**config.mk**
```make
export PLATFORM = asap7
export DESIGN_NAME = uart_rx
export DESIGN_NICKNAME = d
export VERILOG_FILES = /design/src/rtl/uart_pkg.sv /design/src/rtl/uart_baud_gen.sv /design/src/rtl/uart_rx.sv
export SDC_FILE = /design/constraint.sdc
export NUM_CORES = 1
export LEC_CHECK = 0
export BUFFER_PORTS_ARGS = -buffer_cell BUFx2_ASAP7_75t_R
export CAP_MARGIN = 40
export CORE_MARGIN = 1
export CORE_UTILIZATION = 56
export CORNER = TC
export DETAILED_ROUTE_END_ITERATION = 8
export GPL_TIMING_DRIVEN = 0
export HOLD_SLACK_MARGIN = 3.0
export PLACE_DENSITY = 0.83
export SLEW_MARGIN = 40
export SYNTH_ARGS = -nofsm -noshare
export SYNTH_HDL_FRONTEND = slang
export SYNTH_SLANG_ARGS = --single-unit
```
**constraint.sdc**
```tcl
# times in ps, capacitances in fF
create_clock -name clk -period 300 [get_ports clk]
set_input_delay 30 -clock clk [delete_from_list [all_inputs] [get_ports clk]]
set_output_delay 30 -clock clk [all_outputs]
set_load 2 [all_outputs]
```
**src/rtl/uart_pkg.sv**
```systemverilog
// Shared UART definitions: FSM state encoding, oversampling ratio and the
// clock-divisor helper used by both the receive and transmit paths.
package uart_pkg;

  localparam int OVERSAMPLE = 16;

  typedef enum logic [2:0] {
    IDLE   = 3'd0,
    START  = 3'd1,
    DATA   = 3'd2,
    PARITY = 3'd3,
    STOP   = 3'd4
  } uart_state_e;

  // Integer-truncated clocks per tick; os=16 for rx, os=1 for tx.
  function automatic int uart_div(input int clk_freq, input int baud, input int os);
    return clk_freq / (baud * os);
  endfunction

endpackage

```
**src/rtl/uart_baud_gen.sv**
```systemverilog
// Free-running divider issuing a one-clock tick every DIV clocks.
// Never re-phased, so the receiver tolerates up to one tick of start-edge jitter.
module uart_baud_gen #(
  parameter int DIV = 325
) (
  input  logic clk,
  input  logic reset,
  output logic tick
);

  localparam int CW = (DIV > 1) ? $clog2(DIV) : 1;
  localparam logic [CW-1:0] LAST = CW'(DIV - 1);

  logic [CW-1:0] cnt_q, cnt_d;
  logic          tick_q, tick_d;

  // Next-count and tick decode.
  always_comb begin
    cnt_d  = cnt_q;
    tick_d = 1'b0;
    if (cnt_q == LAST) begin
      cnt_d  = '0;
      tick_d = 1'b1;
    end else begin
      cnt_d  = cnt_q + CW'(1);
      tick_d = 1'b0;
    end
  end

  // Divider and tick registers.
  always_ff @(posedge clk or negedge reset) begin
    if (!reset) begin
      cnt_q  <= '0;
      tick_q <= 1'b0;
    end else begin
      cnt_q  <= cnt_d;
      tick_q <= tick_d;
    end
  end

  assign tick = tick_q;

endmodule

```
**src/rtl/uart_rx.sv**
```systemverilog
// UART receiver: 16x oversampled serial line to N-bit word with parity and
// stop-bit checking, returning to IDLE at mid-stop so back-to-back frames work.
module uart_rx
  import uart_pkg::*;
#(
  parameter int N         = 8,
  parameter int M         = 1,
  parameter int PARITY_EN = 0,
  parameter int BAUD_RATE = 9600,
  parameter int CLK_FREQ  = 50000000
) (
  input  logic         clk,
  input  logic         reset,
  input  logic         rx,
  output logic [N-1:0] data_out,
  output logic         rx_done,
  output logic         parity_err,
  output logic         frame_err,
  output logic         busy
);

  localparam int DIV = uart_div(CLK_FREQ, BAUD_RATE, OVERSAMPLE);
  localparam int BW  = $clog2(((N > M) ? N : M) + 1);
  localparam logic [BW-1:0] LAST_DATA = BW'(N - 1);
  localparam logic [BW-1:0] LAST_STOP = BW'(M - 1);

  logic          tick;
  logic [1:0]    sync_q, sync_d;
  logic          rxs;
  uart_state_e   state_q, state_d;
  logic [3:0]    tcnt_q, tcnt_d;
  logic [BW-1:0] bcnt_q, bcnt_d;
  logic [N-1:0]  shift_q, shift_d;
  logic          perr_q, perr_d;
  logic          ferr_q, ferr_d;
  logic          armed_q, armed_d;
  logic [N-1:0]  data_out_q, data_out_d;
  logic          rx_done_q, rx_done_d;
  logic          parity_err_q, parity_err_d;
  logic          frame_err_q, frame_err_d;
  logic          busy_q, busy_d;

  uart_baud_gen #(.DIV(DIV)) u_baud_gen (
    .clk   (clk),
    .reset (reset),
    .tick  (tick)
  );

  assign rxs = sync_q[1];

  // Synchroniser shift, FSM next state, datapath and output register inputs.
  always_comb begin
    sync_d       = {sync_q[0], rx};
    state_d      = state_q;
    tcnt_d       = tcnt_q;
    bcnt_d       = bcnt_q;
    shift_d      = shift_q;
    perr_d       = perr_q;
    ferr_d       = ferr_q;
    armed_d      = armed_q;
    data_out_d   = data_out_q;
    rx_done_d    = 1'b0;
    parity_err_d = parity_err_q;
    frame_err_d  = frame_err_q;

    case (state_q)
      IDLE: begin
        armed_d = armed_q | rxs;
        if (armed_q && !rxs) begin
          state_d = START;
          tcnt_d  = 4'd0;
          perr_d  = 1'b0;
          ferr_d  = 1'b0;
        end else begin
          state_d = IDLE;
        end
      end
      START: begin
        if (tick && (tcnt_q == 4'd7)) begin
          if (!rxs) begin
            state_d = DATA;
            tcnt_d  = 4'd0;
            bcnt_d  = '0;
          end else begin
            state_d = IDLE;
          end
        end else if (tick) begin
          tcnt_d = tcnt_q + 4'd1;
        end else begin
          tcnt_d = tcnt_q;
        end
      end
      DATA: begin
        if (tick) begin
          tcnt_d = tcnt_q + 4'd1;
          if (tcnt_q == 4'd15) begin
            shift_d = {rxs, shift_q[N-1:1]};
            if (bcnt_q == LAST_DATA) begin
              bcnt_d  = '0;
              state_d = (PARITY_EN != 0) ? PARITY : STOP;
            end else begin
              bcnt_d = bcnt_q + BW'(1);
            end
          end else begin
            shift_d = shift_q;
          end
        end else begin
          tcnt_d = tcnt_q;
        end
      end
      PARITY: begin
        if (tick) begin
          tcnt_d = tcnt_q + 4'd1;
          if (tcnt_q == 4'd15) begin
            perr_d  = (^shift_q) ^ rxs;
            state_d = STOP;
          end else begin
            perr_d = perr_q;
          end
        end else begin
          tcnt_d = tcnt_q;
        end
      end
      STOP: begin
        if (tick) begin
          tcnt_d = tcnt_q + 4'd1;
          if (tcnt_q == 4'd15) begin
            ferr_d = ferr_q | ~rxs;
            if (bcnt_q == LAST_STOP) begin
              // Frame ends at mid-stop; a framing error disarms until the line idles high.
              state_d      = IDLE;
              bcnt_d       = '0;
              armed_d      = ~(ferr_q | ~rxs);
              rx_done_d    = 1'b1;
              data_out_d   = shift_q;
              parity_err_d = perr_q;
              frame_err_d  = ferr_q | ~rxs;
            end else begin
              bcnt_d = bcnt_q + BW'(1);
            end
          end else begin
            ferr_d = ferr_q;
          end
        end else begin
          tcnt_d = tcnt_q;
        end
      end
      default: begin
        state_d = IDLE;
      end
    endcase

    busy_d = (state_d != IDLE);
  end

  // State, datapath and output registers.
  always_ff @(posedge clk or negedge reset) begin
    if (!reset) begin
      sync_q       <= 2'b11;
      state_q      <= IDLE;
      tcnt_q       <= 4'd0;
      bcnt_q       <= '0;
      shift_q      <= '0;
      perr_q       <= 1'b0;
      ferr_q       <= 1'b0;
      armed_q      <= 1'b1;
      data_out_q   <= '0;
      rx_done_q    <= 1'b0;
      parity_err_q <= 1'b0;
      frame_err_q  <= 1'b0;
      busy_q       <= 1'b0;
    end else begin
      sync_q       <= sync_d;
      state_q      <= state_d;
      tcnt_q       <= tcnt_d;
      bcnt_q       <= bcnt_d;
      shift_q      <= shift_d;
      perr_q       <= perr_d;
      ferr_q       <= ferr_d;
      armed_q      <= armed_d;
      data_out_q   <= data_out_d;
      rx_done_q    <= rx_done_d;
      parity_err_q <= parity_err_d;
      frame_err_q  <= frame_err_d;
      busy_q       <= busy_d;
    end
  end

  assign data_out   = data_out_q;
  assign rx_done    = rx_done_q;
  assign parity_err = parity_err_q;
  assign frame_err  = frame_err_q;
  assign busy       = busy_q;

endmodule

```
==> results of run 1 <==
-- sequential cells by signal, summed over array words and instances (netlist names), 2 cells and up --
signal	cells
sync_q	2
tcnt_q	4
shift_q	8
state_q	3
bcnt_q	4
u_baud_gen.cnt_q	9
data_out	8
-- critical path, stage by stage (launching register included) --
cell         delay, ps
DFFASRHQNx1         69
OR4x2               61
OA211x2             38
OR4x2               59
NAND3x2             20
AND3x2              31
-- logic make-up after synthesis --
group,count (synthesis),synth area share [%]
and+or+nand+nor,76,20.4
AOI/OAI and AO/OA,53,16.1
buffers and inverters,48,6.96
DFF,46,49.5
xor gates and xnor gates,15,6.84
other,1,0.124
-- cell type report --
| cell class | instances | area [um2] | share of cell area [%] |
|---|---|---|---|
| clock buffer | 6 | 0.569 | 1.35 |
| tap | 58 | 1.69 | 4.02 |
| buffer | 10 | 0.744 | 1.77 |
| timing repair buffer | 29 | 2.45 | 5.83 |
| inverter | 37 | 1.62 | 3.85 |
| multi-input combinational | 144 | 15.3 | 36.5 |
| tie | 46 | 2.01 | 4.79 |
| sequential | 46 | 17.4 | 41.5 |
| clock inverter | 2 | 0.190 | 0.451 |
-- worst max path at each step --
stage	to	slack, ps	start
2_1_floorplan	tcnt_q[1]$_DFFE_PN0P_	14	tcnt_q[0]$_DFFE_PN0P_
3_3_place_gp	tcnt_q[1]$_DFFE_PN0P_	3	tcnt_q[0]$_DFFE_PN0P_
3_5_place_dp	tcnt_q[1]$_DFFE_PN0P_	1	tcnt_q[0]$_DFFE_PN0P_
4_1_cts	frame_err$_DFFE_PN0P_	0.6	u_baud_gen.tick$_DFF_PN0_
5_1_grt	tcnt_q[1]$_DFFE_PN0P_	2	u_baud_gen.tick$_DFF_PN0_
6_report	tcnt_q[1]$_DFFE_PN0P_	7	u_baud_gen.tick$_DFF_PN0_
-- layer usage --
layer	up-vias	routed length [um]	global-route usage, %
M7	-	0	0
M6	0	0	0
M5	0	9	2.07
M4	12	40	1.65
M3	90	266	14.6
M2	1291	208	16.2
M1	901	-	-
-- report_power, final --
group	total (W)	switching [W]	internal, W
clock	0.0000954	0.0000605	0.0000349
combinational	0.0000310	0.0000179	0.0000130
sequential	0.000110	0.00000115	0.000109
-- stage by stage --
step,area [um2],setup WS [ps],utilization (%)
finish,42.0,7.16,68.1
global route,42.0,1.83,68.1
CTS,41.8,0.611,67.7
detailed placement,40.3,1.44,65.2
global placement,39.9,3.24,64.6
floorplan,37.2,13.9,-
-- placed cells by master, fill, tap and decap left out, drive strengths merged --
cell / instances
AO32: 1
AND2: 6
NOR3: 1
OAI22: 1
OR2: 4
OA211: 6
AND5: 2
OR4: 6
OA21: 15
AO21: 14
NOR2: 6
AOI22: 1
XNOR2: 7
NAND3: 1
AND4: 4
BUF: 45
XOR2: 8
OAI21: 3
DFFASRHQN: 46
OR3: 6
TIEHI: 46
AOI211: 1
AND3: 23
INV: 39
AOI21: 11
NAND2: 17
-- timing repair --
item / CTS / global route
hold endpoints to repair: 16 / 0
pin swaps: 0 / 3
setup buffers: 4 / 3
hold buffers: 6 / 0
setup endpoints to repair: 2 / 11
cloned: 0 / 0
gates resized for setup: 0 / 1
==> flow_metrics.py, run 1 <==
metrics = {
    "status": {
        "status": "finished, final reports clean",
    },
    "sta": {
        "final_max_slew_viol_count": 0,
        "grt_setup_unrepaired": "no",
        "maxSlewHeadroom_pct": 71.5,
        "worst_pin_slew_ps": 91.2,
        "fin_crit_sh_pct": 97.6,
        "finalSetupTns_ps": 0,
        "setup_viol": 0,
        "hold_viol": 0,
        "holdWs_ps": 11.1,
        "fmax_mhz": 3410,
        "fin_skew_ps": 6.54,
        "period_minus_slack_ps": 293,
    },
    "clock_tree": {
        "cts_tree": "done",
        "h-tree-depth": 2,
        "clkLatencyLatePin_ps": 57,
        "cts-root-buf": "BUFx2",
        "cts.sinks": 46,
        "clk_pin_slew_worst_paths_ps": 45,
        "cts.path.max_buffers": 2,
        "cts_buffers": 5,
    },
    "synthesis": {
        "yosys.area.top_type": "DFFASRHQNx1",
        "post-synth-top-count-cell": "DFFASRHQNx1",
        "yosysSeqAreaShare_pct": 49.5,
        "ys_ff_latch": 46,
        "yosys_warnings": 1,
        "avgSynthCellArea_um2": 0.147,
        "synth_ff_type": "DFFASRHQNx1",
        "syn_inst": 239,
        "synth.area.top_cells": "DFFASRHQNx1 (50%), AND3x1 (5.5%), INVx1 (4.6%)",
        "synthTopCellsByCount": "DFFASRHQNx1 (46), INVx1 (37), AND3x1 (22)",
        "synthArstFlopShare_pct": 100,
        "yosysUniqueCellTypes": 29,
        "synth_top_area_share_pct": 49.5,
        "synth_area_um2": 35.2,
    },
    "setup_path": {
        "rr_endpoint": "tcnt_q[1]$_DFFE_PN0P_",
        "required_ps": 343,
        "worstSetupPathType": "flip-flop to flip-flop",
        "arrival_ps": 336,
        "r2r_slack_ps": 7,
        "crit-reg2reg-launch": "u_baud_gen.tick$_DFF_PN0_",
        "rr_worst_depth": 5,
        "crit_path_end_kind": "flip-flop",
        "worstPathMaxFanout": 6,
        "startpoint_type": "flip-flop",
    },
    "grt": {
        "track_usage_pct": 7.08,
        "grt_pass1_wl_um": 926,
        "gr-total-overflow": 0,
        "grt_pass1_vias": 2193,
        "grt_max_degree": 19,
    },
    "place": {
        "port_buffers": 14,
        "gp_congestion": 0.597,
        "hpwl_um": 400,
        "dp_cells": 358,
    },
    "route": {
        "viasPerCell": 6.07,
        "drtIter0Drc": 59,
        "remaining_drc_errors": 0,
        "antenna_left": 0,
        "drtPass1Iterations": 3,
        "vias": 2294,
        "wl_per_cell_um": 1.39,
        "routed_wl_um": 524,
    },
    "die": {
        "start_util_pct": 57.0,
        "coreArea_um2": 61.7,
        "ios": 15,
        "rows": 29,
        "die_w_um": 9.93,
        "chipHeight_um": 9.93,
        "die_area_um2": 98.5,
    },
    "final_layout": {
        "nFillCells": 313,
        "layout-drive-gt1-share_pct": 30.9,
        "antenna_cells": 0,
        "instances_no_fill": 378,
        "fin_nets": 322,
        "area_growth_pct": 19.4,
    },
    "pwr": {
        "power.total_w": 0.000236,
        "power.density_nw_per_um2": 5620,
        "power.leakage_nw": 33.7,
        "vdd_drop_max_uv": 2030,
    },
    "min_path": {
        "hold_class": "input pin to asynchronous set/reset pin",
    },
    "job": {
        "drv_cap": 0,
    },
}
Note: power is estimated with default switching activity, not from simulation.
==> run 2, diff against run 1 <==
--- a/config.mk
+++ b/config.mk
@@ -5,15 +5,18 @@
 export SDC_FILE = /design/constraint.sdc
 export NUM_CORES = 1
 export LEC_CHECK = 0
+export ABC_AREA = 1
 export BUFFER_PORTS_ARGS = -buffer_cell BUFx2_ASAP7_75t_R
 export CAP_MARGIN = 40
 export CORE_MARGIN = 1
 export CORE_UTILIZATION = 56
 export CORNER = TC
+export CTS_CLUSTER_DIAMETER = 50
 export DETAILED_ROUTE_END_ITERATION = 8
 export GPL_TIMING_DRIVEN = 0
 export HOLD_SLACK_MARGIN = 3.0
 export PLACE_DENSITY = 0.83
+export RECOVER_POWER = 50
 export SLEW_MARGIN = 40
 export SYNTH_ARGS = -nofsm -noshare
 export SYNTH_HDL_FRONTEND = slang
==> run 2 against run 1 <==
Count of clock-buffer cells in the layout unchanged. Critical path depth up 3. Sequential share of layout area down 1.6 points. Die area up 5.9%. Worst hold slack better by 4.4 ps. Wire length down 0.95%. Global-route usage down 0.36 points. Sequential cell count unchanged. Largest cell class is now multi-input gates.
==> flow_metrics.py, run 2 <==
metrics = {
    "status": {
        "status": "finished, final reports clean",
    },
    "pwr": {
        "power.density_nw_per_um2": 5700,
        "power.leakage_nw": 34.0,
        "vdd_drop_max_uv": 1850,
    },
    "clock_tree": {
        "postCtsResizedCells": 0,
        "cts.sinks": 46,
        "cts_buffers": 5,
        "clk_pin_slew_worst_paths_ps": 43,
        "cts-root-buf": "BUFx2",
        "h-tree-depth": 2,
        "cts_tree": "done",
        "clkLatencyLatePin_ps": 57,
        "cts.path.max_buffers": 2,
    },
    "setup_path": {
        "crit_path_end_kind": "flip-flop",
        "startpoint_type": "flip-flop",
        "worstSetupPathType": "flip-flop to flip-flop",
        "worstPathMaxFanout": 10,
        "arrival_ps": 315,
        "required_ps": 337,
    },
    "synthesis": {
        "ys_ff_latch": 46,
        "synth_comb_area_leader": "simple AND/OR/NAND/NOR gates",
        "yosysUniqueCellTypes": 31,
        "yosysSeqAreaShare_pct": 46.1,
        "synthSimpleGateAreaFrac_pct": 26.4,
        "synth_ff_type": "DFFASRHQNx1",
        "yosys_warnings": 1,
        "synthArstFlopShare_pct": 100,
        "synthXorXnorAreaFrac_pct": 6.36,
        "synth_area_um2": 37.8,
        "synth_top_area_share_pct": 46.1,
        "avgSynthCellArea_um2": 0.150,
        "synth-compound-area-share_pct": 14.3,
        "yosys.area.top_type": "DFFASRHQNx1",
        "post-synth-top-count-cell": "DFFASRHQNx1",
        "syn_inst": 252,
        "synth.area.top_cells": "DFFASRHQNx1 (46%), NOR2x1 (6.2%), XOR2x2 (5.9%)",
        "synthAdderAreaFrac_pct": 0,
        "synthTopCellsByCount": "DFFASRHQNx1 (46), INVx1 (32), NOR2x1 (27)",
    },
    "sta": {
        "final_max_slew_viol_count": 0,
        "hold_viol": 0,
        "fin_ws_ps": 22.0,
        "fin_crit_sh_pct": 92.7,
        "fmax_mhz": 3600,
        "worst_pin_slew_ps": 80.4,
        "period_minus_slack_ps": 278,
        "grt_setup_unrepaired": "no",
        "fin_skew_ps": 6.68,
        "maxSlewHeadroom_pct": 74.9,
        "setup_viol": 0,
        "holdWs_ps": 15.5,
        "finalSetupTns_ps": 0,
    },
    "place": {
        "hpwl_um": 419,
        "port_buffers": 14,
        "gp_congestion": 0.559,
        "post-place-ws_ps": 27.5,
    },
    "grt": {
        "track_usage_pct": 6.71,
        "grt_pass1_wl_um": 905,
        "gr-total-overflow": 0,
        "grt_max_degree": 19,
        "grt_pass1_vias": 2134,
    },
    "die": {
        "chipHeight_um": 10.2,
        "ios": 15,
        "start_util_pct": 57.2,
        "die_area_um2": 104,
        "coreArea_um2": 66.0,
        "rows": 30,
        "die_w_um": 10.2,
    },
    "route": {
        "vias": 2237,
        "viasPerCell": 5.78,
        "drtPass1Iterations": 3,
        "drtIter0Drc": 28,
        "wl_per_cell_um": 1.34,
        "routed_wl_um": 519,
        "remaining_drc_errors": 0,
        "antenna_left": 0,
    },
    "final_layout": {
        "fin_nets": 329,
        "largest_register_ffs": 9,
        "area_growth_pct": 15.7,
        "layout_common_cells": "DFFASRHQNx1 (46), TIEHIx1 (46), INVx1 (32)",
        "layout-drive-gt1-share_pct": 31.5,
        "antenna_cells": 0,
        "top_register": "u_baud_gen.cnt_q",
    },
    "min_path": {
        "hold_class": "input pin to flip-flop",
    },
    "job": {
        "drv_cap": 0,
    },
}
## run 2: changes by cell type after synthesis, sizes merged, moves of 4 or more
cell / delta
AND2: +6
AND3: -12
BUF: -7
INV: +4
NAND3: +4
NOR2: +26
OA21: -8
OA211: -6
OAI21: +11
OR4: -6
XNOR2: -6
XOR2: +6
## run 2: metal layers
layer  global-route usage (%)  wire length (um)  vias to the layer above
M1                          -                 -                      893
M5                       1.46                 7                        0
M7                          0                 0                        -
M3                       14.3               271                       95
M2                       14.8               201                     1239
M6                          0                 0                        0
M4                       2.04                38                       10
## run 2: worst paths after layout
kind / endpoint / depth (start not counted) / from / slack [ps]
max in group asynchronous: sync_q[1]$_DFF_PN1_ / 5 / reset / 173
max: busy$_DFF_PN0_ / 8 / tcnt_q[0]$_DFFE_PN0P_ / 22
min in group asynchronous: data_out[6]$_DFFE_PN0P_ / 4 / reset / 20
min: sync_q[0]$_DFF_PN1_ / 4 / rx / 15
max reg2reg: busy$_DFF_PN0_ / 8 / tcnt_q[0]$_DFFE_PN0P_ / 22
min reg2reg: sync_q[1]$_DFF_PN1_ / 1 / sync_q[0]$_DFF_PN1_ / 42
## run 2: worst max-delay path, cell delays in order (launching register included)
cell and delay (ps):
DFFASRHQNx1 83, NOR2x2 32, NAND3x2 32, INVx3 13
BUFx6f 22, AO21x1 25, NAND2x1 16, NOR2x1 20
NAND2x2 13
## run 2: cell families after synthesis
kind of cell,count (synthesis)
buf+inv,45
simple gates,95
compound gates,50
flops,46
other cells,1
xor+xnor,15
## run 2: metrics by stage
stage	area (um2)	power, W	utilization, %	cells
final	43.7	0.000249	66.2	387
after floorplan	39.8	0.000162	-	297
after detailed placement	42.9	0.000172	65.0	373
after global routing	43.7	0.000258	66.2	387
after CTS	44.0	0.000252	66.6	387
after global placement	42.5	0.000170	64.4	371
## run 2: what timing repair did
| action | in CTS | in global routing |
|---|---|---|
| endpoints found under the hold margin | 17 | 0 |
| hold buffers | 6 | 0 |
| setup buffers | 0 | 0 |
| endpoints found under the setup margin | 0 | 0 |
## run 2: where the power goes
group           total, W  leakage [nW]  internal, W  switching (W)
clock          0.0000813         0.588    0.0000234      0.0000580
sequential      0.000118          6.97     0.000114     0.00000390
combinational  0.0000502          26.5    0.0000161      0.0000341
## run 2: area by class of cell
class | instances | area, um2
fillers | 335 | 22.3
multi-input cells | 160 | 17.8
flip-flops and latches | 46 | 17.4
inverters | 41 | 2.07
tie cells | 46 | 2.01
well taps | 60 | 1.75
repair buffers | 22 | 1.60
plain buffers | 4 | 0.467
clock buffers | 6 | 0.437
clock inverters | 2 | 0.160
